**src/rtl/calc_seq_ctrl.sv**
```systemverilog
// Sequencing controller for the simple-calculator datapath: one op per
// valid/ready handshake, single-cycle ALU ops and a BITS-cycle shift-add MUL.
module calc_seq_ctrl #(
  parameter int BITS = 16
) (
  input  logic            clk,
  input  logic            reset,
  input  logic            op_valid,
  output logic            op_ready,
  input  logic [2:0]      op_mode,
  input  logic [BITS-1:0] operand,
  output logic [BITS-1:0] accum,
  output logic            res_valid,
  output logic            busy,
  output logic            carry,
  output logic            err
);

  localparam int CW = (BITS > 1) ? $clog2(BITS) : 1;

  typedef enum logic [1:0] {IDLE, EXEC, MUL_RUN} state_t;
  typedef enum logic [2:0] {
    OP_RESET = 3'b000,
    OP_ADD   = 3'b001,
    OP_SUB   = 3'b010,
    OP_MUL   = 3'b011,
    OP_LEAD  = 3'b100,
    OP_ONES  = 3'b101
  } opcode_t;

  state_t            state, state_next;
  logic [2:0]        mode_q;
  logic [BITS-1:0]   operand_q;
  logic [CW-1:0]     step;
  logic [2*BITS-1:0] product, product_next;
  logic [BITS-1:0]   exec_accum;
  logic              exec_carry, exec_err;
  logic [BITS:0]     sum;
  logic [BITS-1:0]   ones, lead;
  logic              transfer, mul_last;

  assign op_ready = (state == IDLE);
  assign busy     = ~op_ready;
  assign transfer = op_valid & op_ready;
  assign mul_last = (step == CW'(BITS - 1));

  always_ff @(posedge clk) begin
    if (reset) state <= IDLE;
    else       state <= state_next;
  end

  always_comb begin
    state_next = state;
    case (state)
      IDLE:    if (transfer) state_next = (op_mode == OP_MUL) ? MUL_RUN : EXEC;
      EXEC:    state_next = IDLE;
      MUL_RUN: if (mul_last) state_next = IDLE;
      default: state_next = IDLE;
    endcase
  end

  // Single-cycle ALU results, consumed on the EXEC edge.
  always_comb begin
    sum  = {1'b0, accum} + {1'b0, operand_q};
    ones = '0;
    lead = '0;
    for (int unsigned i = 0; i < BITS; i++) begin
      ones = ones + BITS'(operand_q[i]);
      if (operand_q[i]) lead = BITS'(i + 1);
    end
    exec_accum = accum;
    exec_carry = carry;
    exec_err   = 1'b0;
    case (mode_q)
      OP_RESET: begin
        exec_accum = '0;
        exec_carry = 1'b0;
      end
      OP_ADD: {exec_carry, exec_accum} = sum;
      OP_SUB: begin
        exec_accum = accum - operand_q;
        exec_carry = (operand_q > accum);
      end
      OP_LEAD: begin
        exec_accum = lead;
        exec_carry = 1'b0;
      end
      OP_ONES: begin
        exec_accum = ones;
        exec_carry = 1'b0;
      end
      default: exec_err = 1'b1;
    endcase
    // accum is stable throughout MUL_RUN, so it serves directly as multiplicand.
    product_next = product +
                   (operand_q[step] ? ({{BITS{1'b0}}, accum} << step) : '0);
  end

  always_ff @(posedge clk) begin
    if (reset) begin
      accum     <= '0;
      carry     <= 1'b0;
      err       <= 1'b0;
      res_valid <= 1'b0;
      step      <= '0;
      product   <= '0;
      mode_q    <= '0;
      operand_q <= '0;
    end else begin
      res_valid <= 1'b0;
      case (state)
        IDLE: begin
          if (transfer) begin
            mode_q    <= op_mode;
            operand_q <= operand;
            product   <= '0;
            step      <= '0;
          end
        end
        EXEC: begin
          accum     <= exec_accum;
          carry     <= exec_carry;
          err       <= exec_err;
          res_valid <= 1'b1;
        end
        MUL_RUN: begin
          product <= product_next;
          step    <= step + CW'(1);
          if (mul_last) begin
            accum     <= product_next[BITS-1:0];
            carry     <= |product_next[2*BITS-1:BITS];
            err       <= 1'b0;
            res_valid <= 1'b1;
          end
        end
        default: ;
      endcase
    end
  end

endmodule
```
**config.mk**
```make
export PLATFORM = asap7
export DESIGN_NAME = calc_seq_ctrl
export DESIGN_NICKNAME = d
export VERILOG_FILES = /design/src/rtl/calc_seq_ctrl.sv
export SDC_FILE = /design/constraint.sdc
export NUM_CORES = 1
export LEC_CHECK = 0
export BUFFER_PORTS_ARGS = -buffer_cell BUFx2_ASAP7_75t_R
export CORE_MARGIN = 2.5
export CORE_UTILIZATION = 40
export CORNER = TC
export DETAILED_ROUTE_END_ITERATION = 10
export GPL_ROUTABILITY_DRIVEN = 0
export PLACE_DENSITY = 0.61
export SETUP_SLACK_MARGIN = 50.0
export SLEW_MARGIN = 20
export SYNTH_ARGS = -nofsm -noshare
export SYNTH_HDL_FRONTEND = slang
export SYNTH_SLANG_ARGS = --single-unit
```
**constraint.sdc**
```tcl
# times in ps, capacitances in fF
create_clock -name clk -period 650 [get_ports clk]
set_input_delay 32.5 -clock clk [delete_from_list [all_inputs] [get_ports clk]]
set_output_delay 32.5 -clock clk [all_outputs]
set_load 0.5 [all_outputs]
```
==> reports/qor.csv, run 1 <==
metric,value,unit
gr ovfl total,0,
FF/Latch Area,22.2,µm²
FF-to-FF setup slack,31,ps
reg2reg path depth,15,
latest clock arrival within the worst-skew pair,71,ps
DP HPWL,3430,µm
footprint of the multi-input gates,123,µm²
Crit Path Category,reg -> reg,
fraction of layout cells with a size suffix above 1,47.2,%
gr usage total,8.31,%
RSZ-0062 raised after global routing,yes,
skew final,5.28,ps
M3 Wirelength,2160,µm
Die ar.,616,µm²
Syn Area/Cell,0.118,µm²
Setup crit end kind,flop,
Syn. warnings,1,
sequential area share after synthesis,14.1,%
status,"complete, no violations",
row cnt,72,
Vias,13200,
Final Cycle Share,95.2,%
Hold Crit Depth,3,
wl on M2,1720,µm
"Slew Viols, Final",0,
max-cap check violation count,0,
synth cell count leaders,"INVx1 (106), NAND2x1 (100), OA21x2 (97)",
Initial Util,40.9,%
ys flop type,DFFHQNx1,
Yosys cell types,47,
Worst Tran Pin Value,158,ps
crit-path max cell delay,78,ps
remaining antenna violation count,0,
Max rail drop VDD,2130,µV
Gate Count Post-Synth,1326,
worst endpoint required time,717,ps
most common cell in the netlist,INVx1,
Die Ht,24.8,µm
routed wl M4,449,µm
depth of the CTS H-tree,3,
DRC viols,0,
Die X,24.8,µm
peak fanout along the critical path,46,
Hold Crit Endpoint,operand_q[9],
critical path startpoint,step[1],
diodes inserted,0,
final WL,4400,µm
clock tree from TritonCTS,done,
area grow syn2layout,7.73,%
largest net degree at the start of global routing,47,
final setup fails,0,
Yosys top cell area share,14.1,%
final hold vios,0,
Port Buffers,42,
Max Buffers Root-to-Sink,2,
Slew Limit Headroom,50.5,%
worst hold start,operand[9],
PwrDens,3000,nW/µm²
worst r2r src,step[1],
first-pass GRT wire length,6520,µm
leakage,172,nW
crit path max-delay cell type,DFFHQNx2,
drt wl/cell,2.86,µm
final design utilization,44.0,%
Critical Path AT,685,ps
"flops & latches, synth",76,
Synth async-reset ratio,0,%
Synthesized Nets,1363,
Fmax,1620,MHz
Final Critical Period,619,ps
DRT Pass-1 Iters,5,
initial drt markers,293,
vias in the first global route,11500,
root buffer cell,BUFx4,
reg2reg end,carry,
Core Box Area,384,µm²
nets,1427,
worst path cell trace,"BUFx10, OA211x2, OR3x2, AO22x2, BUFx6f, OA31x2, OA222x2, AO21x1, OR5x1, AND3x1, OA211x2, XNOR2x2, AND5x1, AND3x1, OAI22x1",
Post-Syn Area,157,µm²
# fillers,1963,
max layer used,M5,
largest cells by area after synthesis,"DFFHQNx1 (14%), XNOR2x2 (6.7%), OA21x2 (6.3%)",
Clock Sinks,76,
"CTS clk-pin slew, worst paths",29,ps
DR vias/cell,8.58,
setup ws final,31.4,ps
min-delay worst type,in -> reg,
Critical Path Start Type,flop,
"area leader, netlist",DFFHQNx1,
Place WS,-2.34,ps
CTS buffer count,9,
# IOs,43,
## cells by family (layout without fill, tap and decap cells)
family	after synthesis	after routing	synth area share (%)
buffers and inverters	204	273	7.74
AND/OR/NAND/NOR	438	438	25.6
flip-flops	76	76	14.1
adder cells (fa/ha/maj)	52	52	5.04
AO/OA/AOI/OAI	476	476	39.3
XOR/XNOR	80	80	8.18
## metrics by stage
step / setup TNS (ps) / cell area (µm²) / hold slack, ps / total power (W) / cells
global placement: 0 / 163 / 54.4 / 0.000366 / 1475
floorplan: 0 / 157 / 50.8 / 0.000338 / 1326
CTS: 0 / 168 / 4.35 / 0.000503 / 1527
detailed placement: -2.34 / 163 / 55.1 / 0.000367 / 1475
global route: 0 / 169 / 1.88 / 0.000523 / 1539
finish: 0 / 169 / 7.01 / 0.000508 / 1539
## placed cells by master (no fill, tap or decap), types with 60 or more instances in the layout
cell type and n:
XNOR2x2 66, DFFHQNx1 74, AO21x1 65, OA211x2 69
OA21x2 97, BUFx3 82, BUFx2 60, INVx1 100
NAND2x1 100, AND2x2 81
## per-layer routing
| metal | vias to the layer above | global-route usage, % |
|---|---|---|
| M1 | 4907 | - |
| M2 | 7388 | 19.6 |
| M3 | 862 | 17.0 |
| M4 | 50 | 2.00 |
| M5 | 0 | 1.45 |
| M6 | 0 | 0 |
| M7 | - | 0 |
## flip-flops by register name, indices dropped and copies added, names as in the netlist
name       flops
state          2
operand_q     16
step           4
product       32
mode_q         3
accum         16
err            1
res_valid      1
carry          1
## cell type report
class,count,area share [%]
Clock inverter,3,0.129
Clock buffer,13,1.30
Inverter,108,2.86
Tap cell,144,2.48
Timing Repair Buffer,149,7.46
Sequential cell,76,13.1
Multi-Input combinational cell,1046,72.7
## report_power, final
group / total [W] / internal [W] / switching (W)
clock: 0.000128 / 0.0000701 / 0.0000582
combinational: 0.000227 / 0.000114 / 0.000113
sequential: 0.000153 / 0.000145 / 0.00000812
## how the worst max path moves through the flow
stage | endpoint | cells past startpoint
detailed placement | accum[1] | 15
global placement | accum[1] | 15
floorplan | accum[1] | 15
global route | accum[1] | 15
CTS | accum[1] | 15
finish | carry | 15
## critical path, delay by kind of cell (launching register included)
kind	cells	cell delay, ps
compound gates	7	235
xor+xnor	1	31
buf+inv	2	69
flops	1	78
simple gates	5	181
## timing repair
action,CTS,global route
setup buffers,18,12
setup endpoints to repair,6,8
pin swaps,14,16
hold buffers,18,0
gates resized for setup,7,1
endpoints found under the hold margin,18,0
No activity file was read; power rests on OpenSTA's default activity.
==> run 2, diff against run 1 <==
--- a/config.mk
+++ b/config.mk
@@ -11,6 +11,8 @@
 export CORNER = TC
 export DETAILED_ROUTE_END_ITERATION = 10
 export GPL_ROUTABILITY_DRIVEN = 0
+export GPL_TIMING_DRIVEN = 0
+export MAX_ROUTING_LAYER = M5
 export PLACE_DENSITY = 0.61
 export SETUP_SLACK_MARGIN = 50.0
 export SLEW_MARGIN = 20
==> reports/qor.csv, run 2 (synthesized netlist as in run 1, its figures left out) <==
metric,value,unit,change
status,"complete, no violations",,unchanged
worst endpoint required time,716,ps,was 717 ps
Critical Path Start Type,flop,,unchanged
M3 Use GR,18.4,%,was 17.0%
leakage,180,nW,was 172 nW
Final Cycle Share,98.7,%,was 95.2%
Core Box Area,384,µm²,unchanged
Crit Path Category,reg -> reg,,unchanged
peak fanout along the critical path,6,,was 46
Port Buffers,42,,unchanged
Vias,13500,,was 13200
fraction of layout cells with a size suffix above 1,49.8,%,was 47.2%
depth of the CTS H-tree,3,,unchanged
gr busiest metal,M2,,unchanged
remaining antenna violation count,0,,unchanged
Slew Limit Headroom,67.3,%,was 50.5%
DP HPWL,3780,µm,was 3430 µm
most frequent cells in the layout,"BUFx2 (133), NAND2x1 (100), INVx1 (99)",,"was NAND2x1 (100), INVx1 (100), OA21x2 (97)"
Die ar.,616,µm²,unchanged
DRC viols,0,,unchanged
Buf/Inv on CP,2,,unchanged
Largest register FFs,32,,unchanged
vias in the first global route,11600,,was 11500
RSZ-0062 raised after global routing,yes,,unchanged
latest clock arrival within the worst-skew pair,71,ps,about the same
nets,1487,,was 1427
gr usage total,11.6,%,was 8.31%
final setup fails,0,,unchanged
"CTS clk-pin slew, worst paths",28,ps,was 29 ps
Die Ht,24.8,µm,unchanged
first-pass GRT wire length,6860,µm,was 6520 µm
Max rail drop VDD,1180,µV,was 2130 µV
Critical Path AT,707,ps,was 685 ps
Max Buffers Root-to-Sink,2,,unchanged
Worst path top cell family by delay,compound AO/OA/AOI/OAI gates,,unchanged
final std cells w/o fill,1598,,was 1539
Die X,24.8,µm,unchanged
Fmax,1560,MHz,was 1620 MHz
crit path max-delay cell type,DFFHQNx1,,was DFFHQNx2
"most common cell after layout, fill and taps aside",BUFx2,,
M4 Usage GRT,2.98,%,was 2.00%
Worst Tran Pin Value,105,ps,was 158 ps
final design utilization,45.2,%,was 44.0%
worst path cell trace,"BUFx6f, BUFx12f, AND2x2, AO21x2, AO221x1, OR2x2, FAx1, AND2x2, AND3x1, OA31x2, OA31x2, AOI211x1, OA31x2, OA211x2, XOR2x2, AND3x1, AND5x1, AND3x1, OAI22x1",,"was BUFx10, OA211x2, OR3x2, AO22x2, BUFx6f, OA31x2, OA222x2, AO21x1, OR5x1, AND3x1, OA211x2, XNOR2x2, AND5x1, AND3x1, OAI22x1"
drt wl/cell,2.97,µm,was 2.86 µm
setup ws final,8.57,ps,was 31.4 ps
skew final,5.11,ps,was 5.28 ps
Biggest register,product,,unchanged
Hold Slack,5.55,ps,was 7.01 ps
DRT Pass-1 Iters,4,,was 5
Initial Util,40.9,%,unchanged
CTS buffer count,9,,unchanged
clock tree from TritonCTS,done,,unchanged
diodes inserted,0,,unchanged
Final Critical Period,641,ps,was 619 ps
Place WS,-56.6,ps,was -2.34 ps
placed insts,1512,,was 1475
Clock Sinks,76,,unchanged
root buffer cell,BUFx4,,unchanged
initial drt markers,397,,was 293
GR Util M2,20.3,%,was 19.6%
area grow syn2layout,10.5,%,was 7.73%
row cnt,72,,unchanged
"Slew Viols, Final",0,,unchanged
PwrDens,2820,nW/µm²,was 3000 nW/µm²
min-delay worst type,in -> reg,,unchanged
final hold vios,0,,unchanged
Setup crit end kind,flop,,unchanged
top flop regs,"product (32), accum (16), operand_q (16)",,unchanged
final WL,4750,µm,was 4400 µm
# IOs,43,,unchanged
largest net degree at the start of global routing,13,,was 47
max-cap check violation count,0,,unchanged
gr ovfl total,0,,unchanged
DR vias/cell,8.48,,was 8.58
crit-path max cell delay,56,ps,was 78 ps
==> run 2: cell count changes in the layout (fill, tap and decap cells not counted), sizes merged <==
cell and change:
BUF +60, INV -1
==> run 2: final timing paths <==
kind	startpoint	endpoint	slack, ps	cells after the start
max reg2reg	step[1]	carry	9	19
max	step[1]	carry	9	19
min	operand[1]	operand_q[1]	6	3
min reg2reg	carry	carry	53	1
==> run 2: worst reg2reg max path: stages (launching register included) <==
cell and delay [ps]:
DFFHQNx1 56, BUFx6f 27, BUFx12f 20, AND2x2 21, AO21x2 28, AO221x1 40
OR2x2 32, FAx1 39, AND2x2 31, AND3x1 26, OA31x2 30, OA31x2 35
AOI211x1 22, OA31x2 33, OA211x2 42, XOR2x2 43, AND3x1 26, AND5x1 41
AND3x1 31, OAI22x1 14
==> run 2: area by class of cell <==
| type | count | area (µm²) |
|---|---|---|
| plain buffers | 96 | 8.24 |
| clock buffers | 13 | 1.66 |
| clock inverters | 2 | 0.175 |
| fillers | 2003 | 211 |
| inverters | 108 | 4.96 |
| multi-input cells | 1046 | 123 |
| flip-flops and latches | 76 | 22.2 |
| well taps | 144 | 4.20 |
| repair buffers | 113 | 9.13 |
==> run 2: metal layers <==
| layer | wire length, µm | up-vias |
|---|---|---|
| M3 | 2330 | 841 |
| M1 | - | 5026 |
| M4 | 522 | 73 |
| M5 | 91 | 0 |
| M7 | 0 | - |
| M6 | 0 | 0 |
| M2 | 1800 | 7609 |
==> run 2: repair_timing <==
| action | CTS | global route |
|---|---|---|
| hold buffers | 18 | 0 |
| setup buffers | 35 | 18 |
| hold endpoints to repair | 18 | 0 |
| endpoints found under the setup margin | 16 | 17 |
| resized for setup | 32 | 8 |
| pin swaps | 34 | 21 |
==> run 2: through the flow <==
| step | total power, W | TNS (ps) | cell area, µm² |
|---|---|---|---|
| finish | 0.000489 | 0 | 174 |
| global route | 0.000504 | -29.0 | 174 |
| floorplan | 0.000338 | 0 | 157 |
| CTS | 0.000484 | 0 | 172 |
| detailed placement | 0.000369 | -139 | 165 |
| global placement | 0.000368 | -128 | 165 |
==> run 2: power by group <==
group / total (W) / switching, W / internal (W) / leakage, nW
Clock: 0.000104 / 0.0000556 / 0.0000489 / 2.34
Sequential: 0.000150 / 0.00000559 / 0.000145 / 17.0
Combinational: 0.000234 / 0.000119 / 0.000115 / 160
Total: 0.000489 / 0.000180 / 0.000308 / 180
==> run 3, diff against run 2 <==
--- a/config.mk
+++ b/config.mk
@@ -7,13 +7,13 @@
 export LEC_CHECK = 0
 export BUFFER_PORTS_ARGS = -buffer_cell BUFx2_ASAP7_75t_R
 export CORE_MARGIN = 2.5
-export CORE_UTILIZATION = 40
+export CORE_UTILIZATION = 30
 export CORNER = TC
 export DETAILED_ROUTE_END_ITERATION = 10
 export GPL_ROUTABILITY_DRIVEN = 0
 export GPL_TIMING_DRIVEN = 0
 export MAX_ROUTING_LAYER = M5
-export PLACE_DENSITY = 0.61
+export PLACE_DENSITY = 0.49
 export SETUP_SLACK_MARGIN = 50.0
 export SLEW_MARGIN = 20
 export SYNTH_ARGS = -nofsm -noshare
==> reports/qor.csv, run 3 (synthesized netlist as in run 1, its figures left out) <==
metric,value,unit,change
Core Box Area,518,µm²,was 384 µm²
crit-path max cell delay,72,ps,was 56 ps
Worst Tran Pin Value,106,ps,was 105 ps
final setup fails,0,,unchanged
nets,1490,,was 1487
Reg power frac,27.7,%,was 30.8%
Die X,27.9,µm,was 24.8 µm
DR vias/cell,8.30,,was 8.48
DP HPWL,4090,µm,was 3780 µm
Critical Path AT,697,ps,was 707 ps
peak fanout along the critical path,10,,was 6
Sw Ratio,35.3,%,was 36.9%
first-pass GRT wire length,7360,µm,was 6860 µm
Hold Slack,4.14,ps,was 5.55 ps
row cnt,84,,was 72
Setup crit end kind,flop,,unchanged
Crit Path Category,reg -> reg,,unchanged
worst endpoint required time,703,ps,was 716 ps
Port Buffers,42,,unchanged
"Slew Viols, Final",0,,unchanged
"CTS clk-pin slew, worst paths",19,ps,was 28 ps
worst r2r src,step[0],,was step[1]
Initial Util,30.3,%,was 40.9%
DRT Pass-1 Iters,4,,unchanged
Hold Crit Endpoint,operand_q[6],,was operand_q[1]
setup ws final,6.16,ps,was 8.57 ps
"most common cell after layout, fill and taps aside",BUFx2,,unchanged
# fillers,2546,,was 2003
largest net degree at the start of global routing,14,,was 13
drt wl/cell,3.18,µm,was 2.97 µm
final hold vios,0,,unchanged
skew final,3.59,ps,was 5.11 ps
max-cap check violation count,0,,unchanged
Clock Power Share,24.1,%,was 21.4%
reg2reg end,carry,,unchanged
initial drt markers,284,,was 397
Hold Crit Depth,2,,was 3
root buffer cell,BUFx8,,was BUFx4
# IOs,43,,unchanged
reg2reg path depth,18,,was 19
clock tree from TritonCTS,done,,unchanged
Worst path top cell family by delay,compound AO/OA/AOI/OAI gates,,unchanged
Final Cycle Share,99.1,%,was 98.7%
latest clock arrival within the worst-skew pair,60,ps,was 71 ps
leakage,183,nW,was 180 nW
remaining antenna violation count,0,,unchanged
Largest register FFs,32,,unchanged
CTS buffer count,9,,unchanged
M3 Wirelength,2580,µm,was 2330 µm
Slew Limit Headroom,66.8,%,was 67.3%
area grow syn2layout,12.0,%,was 10.5%
min-delay worst type,in -> reg,,unchanged
Max Buffers Root-to-Sink,2,,unchanged
Clock Sinks,76,,unchanged
gr ovfl total,0,,unchanged
Biggest register,product,,unchanged
status,"complete, no violations",,unchanged
fraction of layout cells with a size suffix above 1,50.1,%,was 49.8%
wl on M2,2130,µm,was 1800 µm
Die Ht,27.9,µm,was 24.8 µm
P_sw,0.000194,W,was 0.000180 W
Buf/Inv on CP,2,,unchanged
FF-to-FF setup slack,6,ps,was 9 ps
most frequent cells in the layout,"BUFx2 (123), NAND2x1 (100), INVx1 (100)",,"was BUFx2 (133), NAND2x1 (100), INVx1 (99)"
vias in the first global route,11600,,about the same
DRC viols,0,,unchanged
worst hold start,operand[6],,was operand[1]
Internal,0.000355,W,was 0.000308 W
Place WS,-59.2,ps,was -56.6 ps
worst path cell trace,"INVx2, AND2x2, BUFx2, AO221x1, OR2x2, FAx1, AND2x2, AND3x1, OA31x2, OA31x2, AOI211x1, OA31x2, OA211x2, OA211x2, XOR2x2, AND5x1, AND3x2, OAI22x1",,"was BUFx6f, BUFx12f, AND2x2, AO21x2, AO221x1, OR2x2, FAx1, AND2x2, AND3x1, OA31x2, OA31x2, AOI211x1, OA31x2, OA211x2, XOR2x2, AND3x1, AND5x1, AND3x1, OAI22x1"
top flop regs,"product (32), accum (16), operand_q (16)",,unchanged
part of the power in combinational logic,48.2,%,was 47.8%
final WL,5170,µm,was 4750 µm
Die ar.,777,µm²,was 616 µm²
most frequent CP cell,OA31x2,,
Vias,13500,,about the same
PwrDens,3120,nW/µm²,was 2820 nW/µm²
Critical Path Start Type,flop,,unchanged
depth of the CTS H-tree,3,,unchanged
gr usage total,10.2,%,was 11.6%
RSZ-0062 raised after global routing,yes,,unchanged
Max rail drop VDD,1650,µV,was 1180 µV
diodes inserted,0,,unchanged
crit path max-delay cell type,DFFHQNx1,,unchanged
Fmax,1550,MHz,was 1560 MHz
routed wl M4,431,µm,was 522 µm
Final Critical Period,644,ps,was 641 ps
## run 3: cell count changes in the layout (fill, tap and decap cells not counted), sizes merged
| cell | previous run | this run |
|---|---|---|
| BUF | 222 | 224 |
| INV | 110 | 112 |
## run 3: power by group through the flow
stage	Combinational (W)	Clock [W]	Sequential [W]
finish	0.000264	0.000132	0.000152
detailed placement	0.000214	0	0.000157
CTS	0.000240	0.000133	0.000152
global route	0.000273	0.000138	0.000152
global placement	0.000213	0	0.000157
floorplan	0.000182	0	0.000156
## run 3: stage by stage
stage	total power [W]	utilization, %	cells	setup TNS [ps]	instance area (µm²)
finish	0.000548	33.9	1626	0	176
global route	0.000563	33.9	1626	-13.4	176
CTS	0.000526	33.4	1602	-7.70	173
detailed placement	0.000371	31.9	1536	-170	165
global placement	0.000371	31.9	1536	-163	165
floorplan	0.000338	-	1326	0	157
## run 3: routing by layer
metal	vias to the layer above	part of all wire [%]	GRT usage, %
M1	5033	-	-
M2	7735	41	18.3
M3	691	50	16.3
M4	43	8.3	2.39
M5	0	0.79	0.764
M6	0	0	-
M7	-	0	-
## run 3: how the worst max path moves through the flow
stage	depth (start not counted)	startpoint	slack, ps	to
2_1_floorplan	15	operand_q[1]	12	accum[1]
3_3_place_gp	15	operand_q[15]	-58	accum[1]
3_5_place_dp	15	operand_q[15]	-59	accum[1]
4_1_cts	19	step[1]	-8	carry
5_1_grt	19	step[1]	-10	carry
6_report	18	step[0]	6	carry
## run 3: cell type report
| type | instances | area (µm²) | area share (%) |
|---|---|---|---|
| well taps | 168 | 4.90 | 2.79 |
| plain buffers | 96 | 8.28 | 4.71 |
| multi-input cells | 1046 | 123 | 70.0 |
| clock buffers | 12 | 2.20 | 1.25 |
| flip-flops and latches | 76 | 22.2 | 12.6 |
| repair buffers | 116 | 9.84 | 5.60 |
| clock inverters | 4 | 0.350 | 0.199 |
| inverters | 108 | 5.02 | 2.85 |
## run 3: repair_timing
| item | CTS | global route |
|---|---|---|
| resized for setup | 39 | 15 |
| setup endpoints to repair | 16 | 21 |
| setup buffers | 41 | 24 |
| hold endpoints to repair | 9 | 0 |
| cloned | 0 | 0 |
| hold buffers | 9 | 0 |
| pin swaps | 42 | 34 |
## run 3: worst reg2reg max path, stage delays in order, from the launching register on
cell and delay (ps):
DFFHQNx1 72, INVx2 15, AND2x2 26, BUFx2 32, AO221x1 45, OR2x2 32
FAx1 39, AND2x2 31, AND3x1 26, OA31x2 30, OA31x2 34, AOI211x1 23
OA31x2 34, OA211x2 43, OA211x2 37, XOR2x2 35, AND5x1 36, AND3x2 34
OAI22x1 13
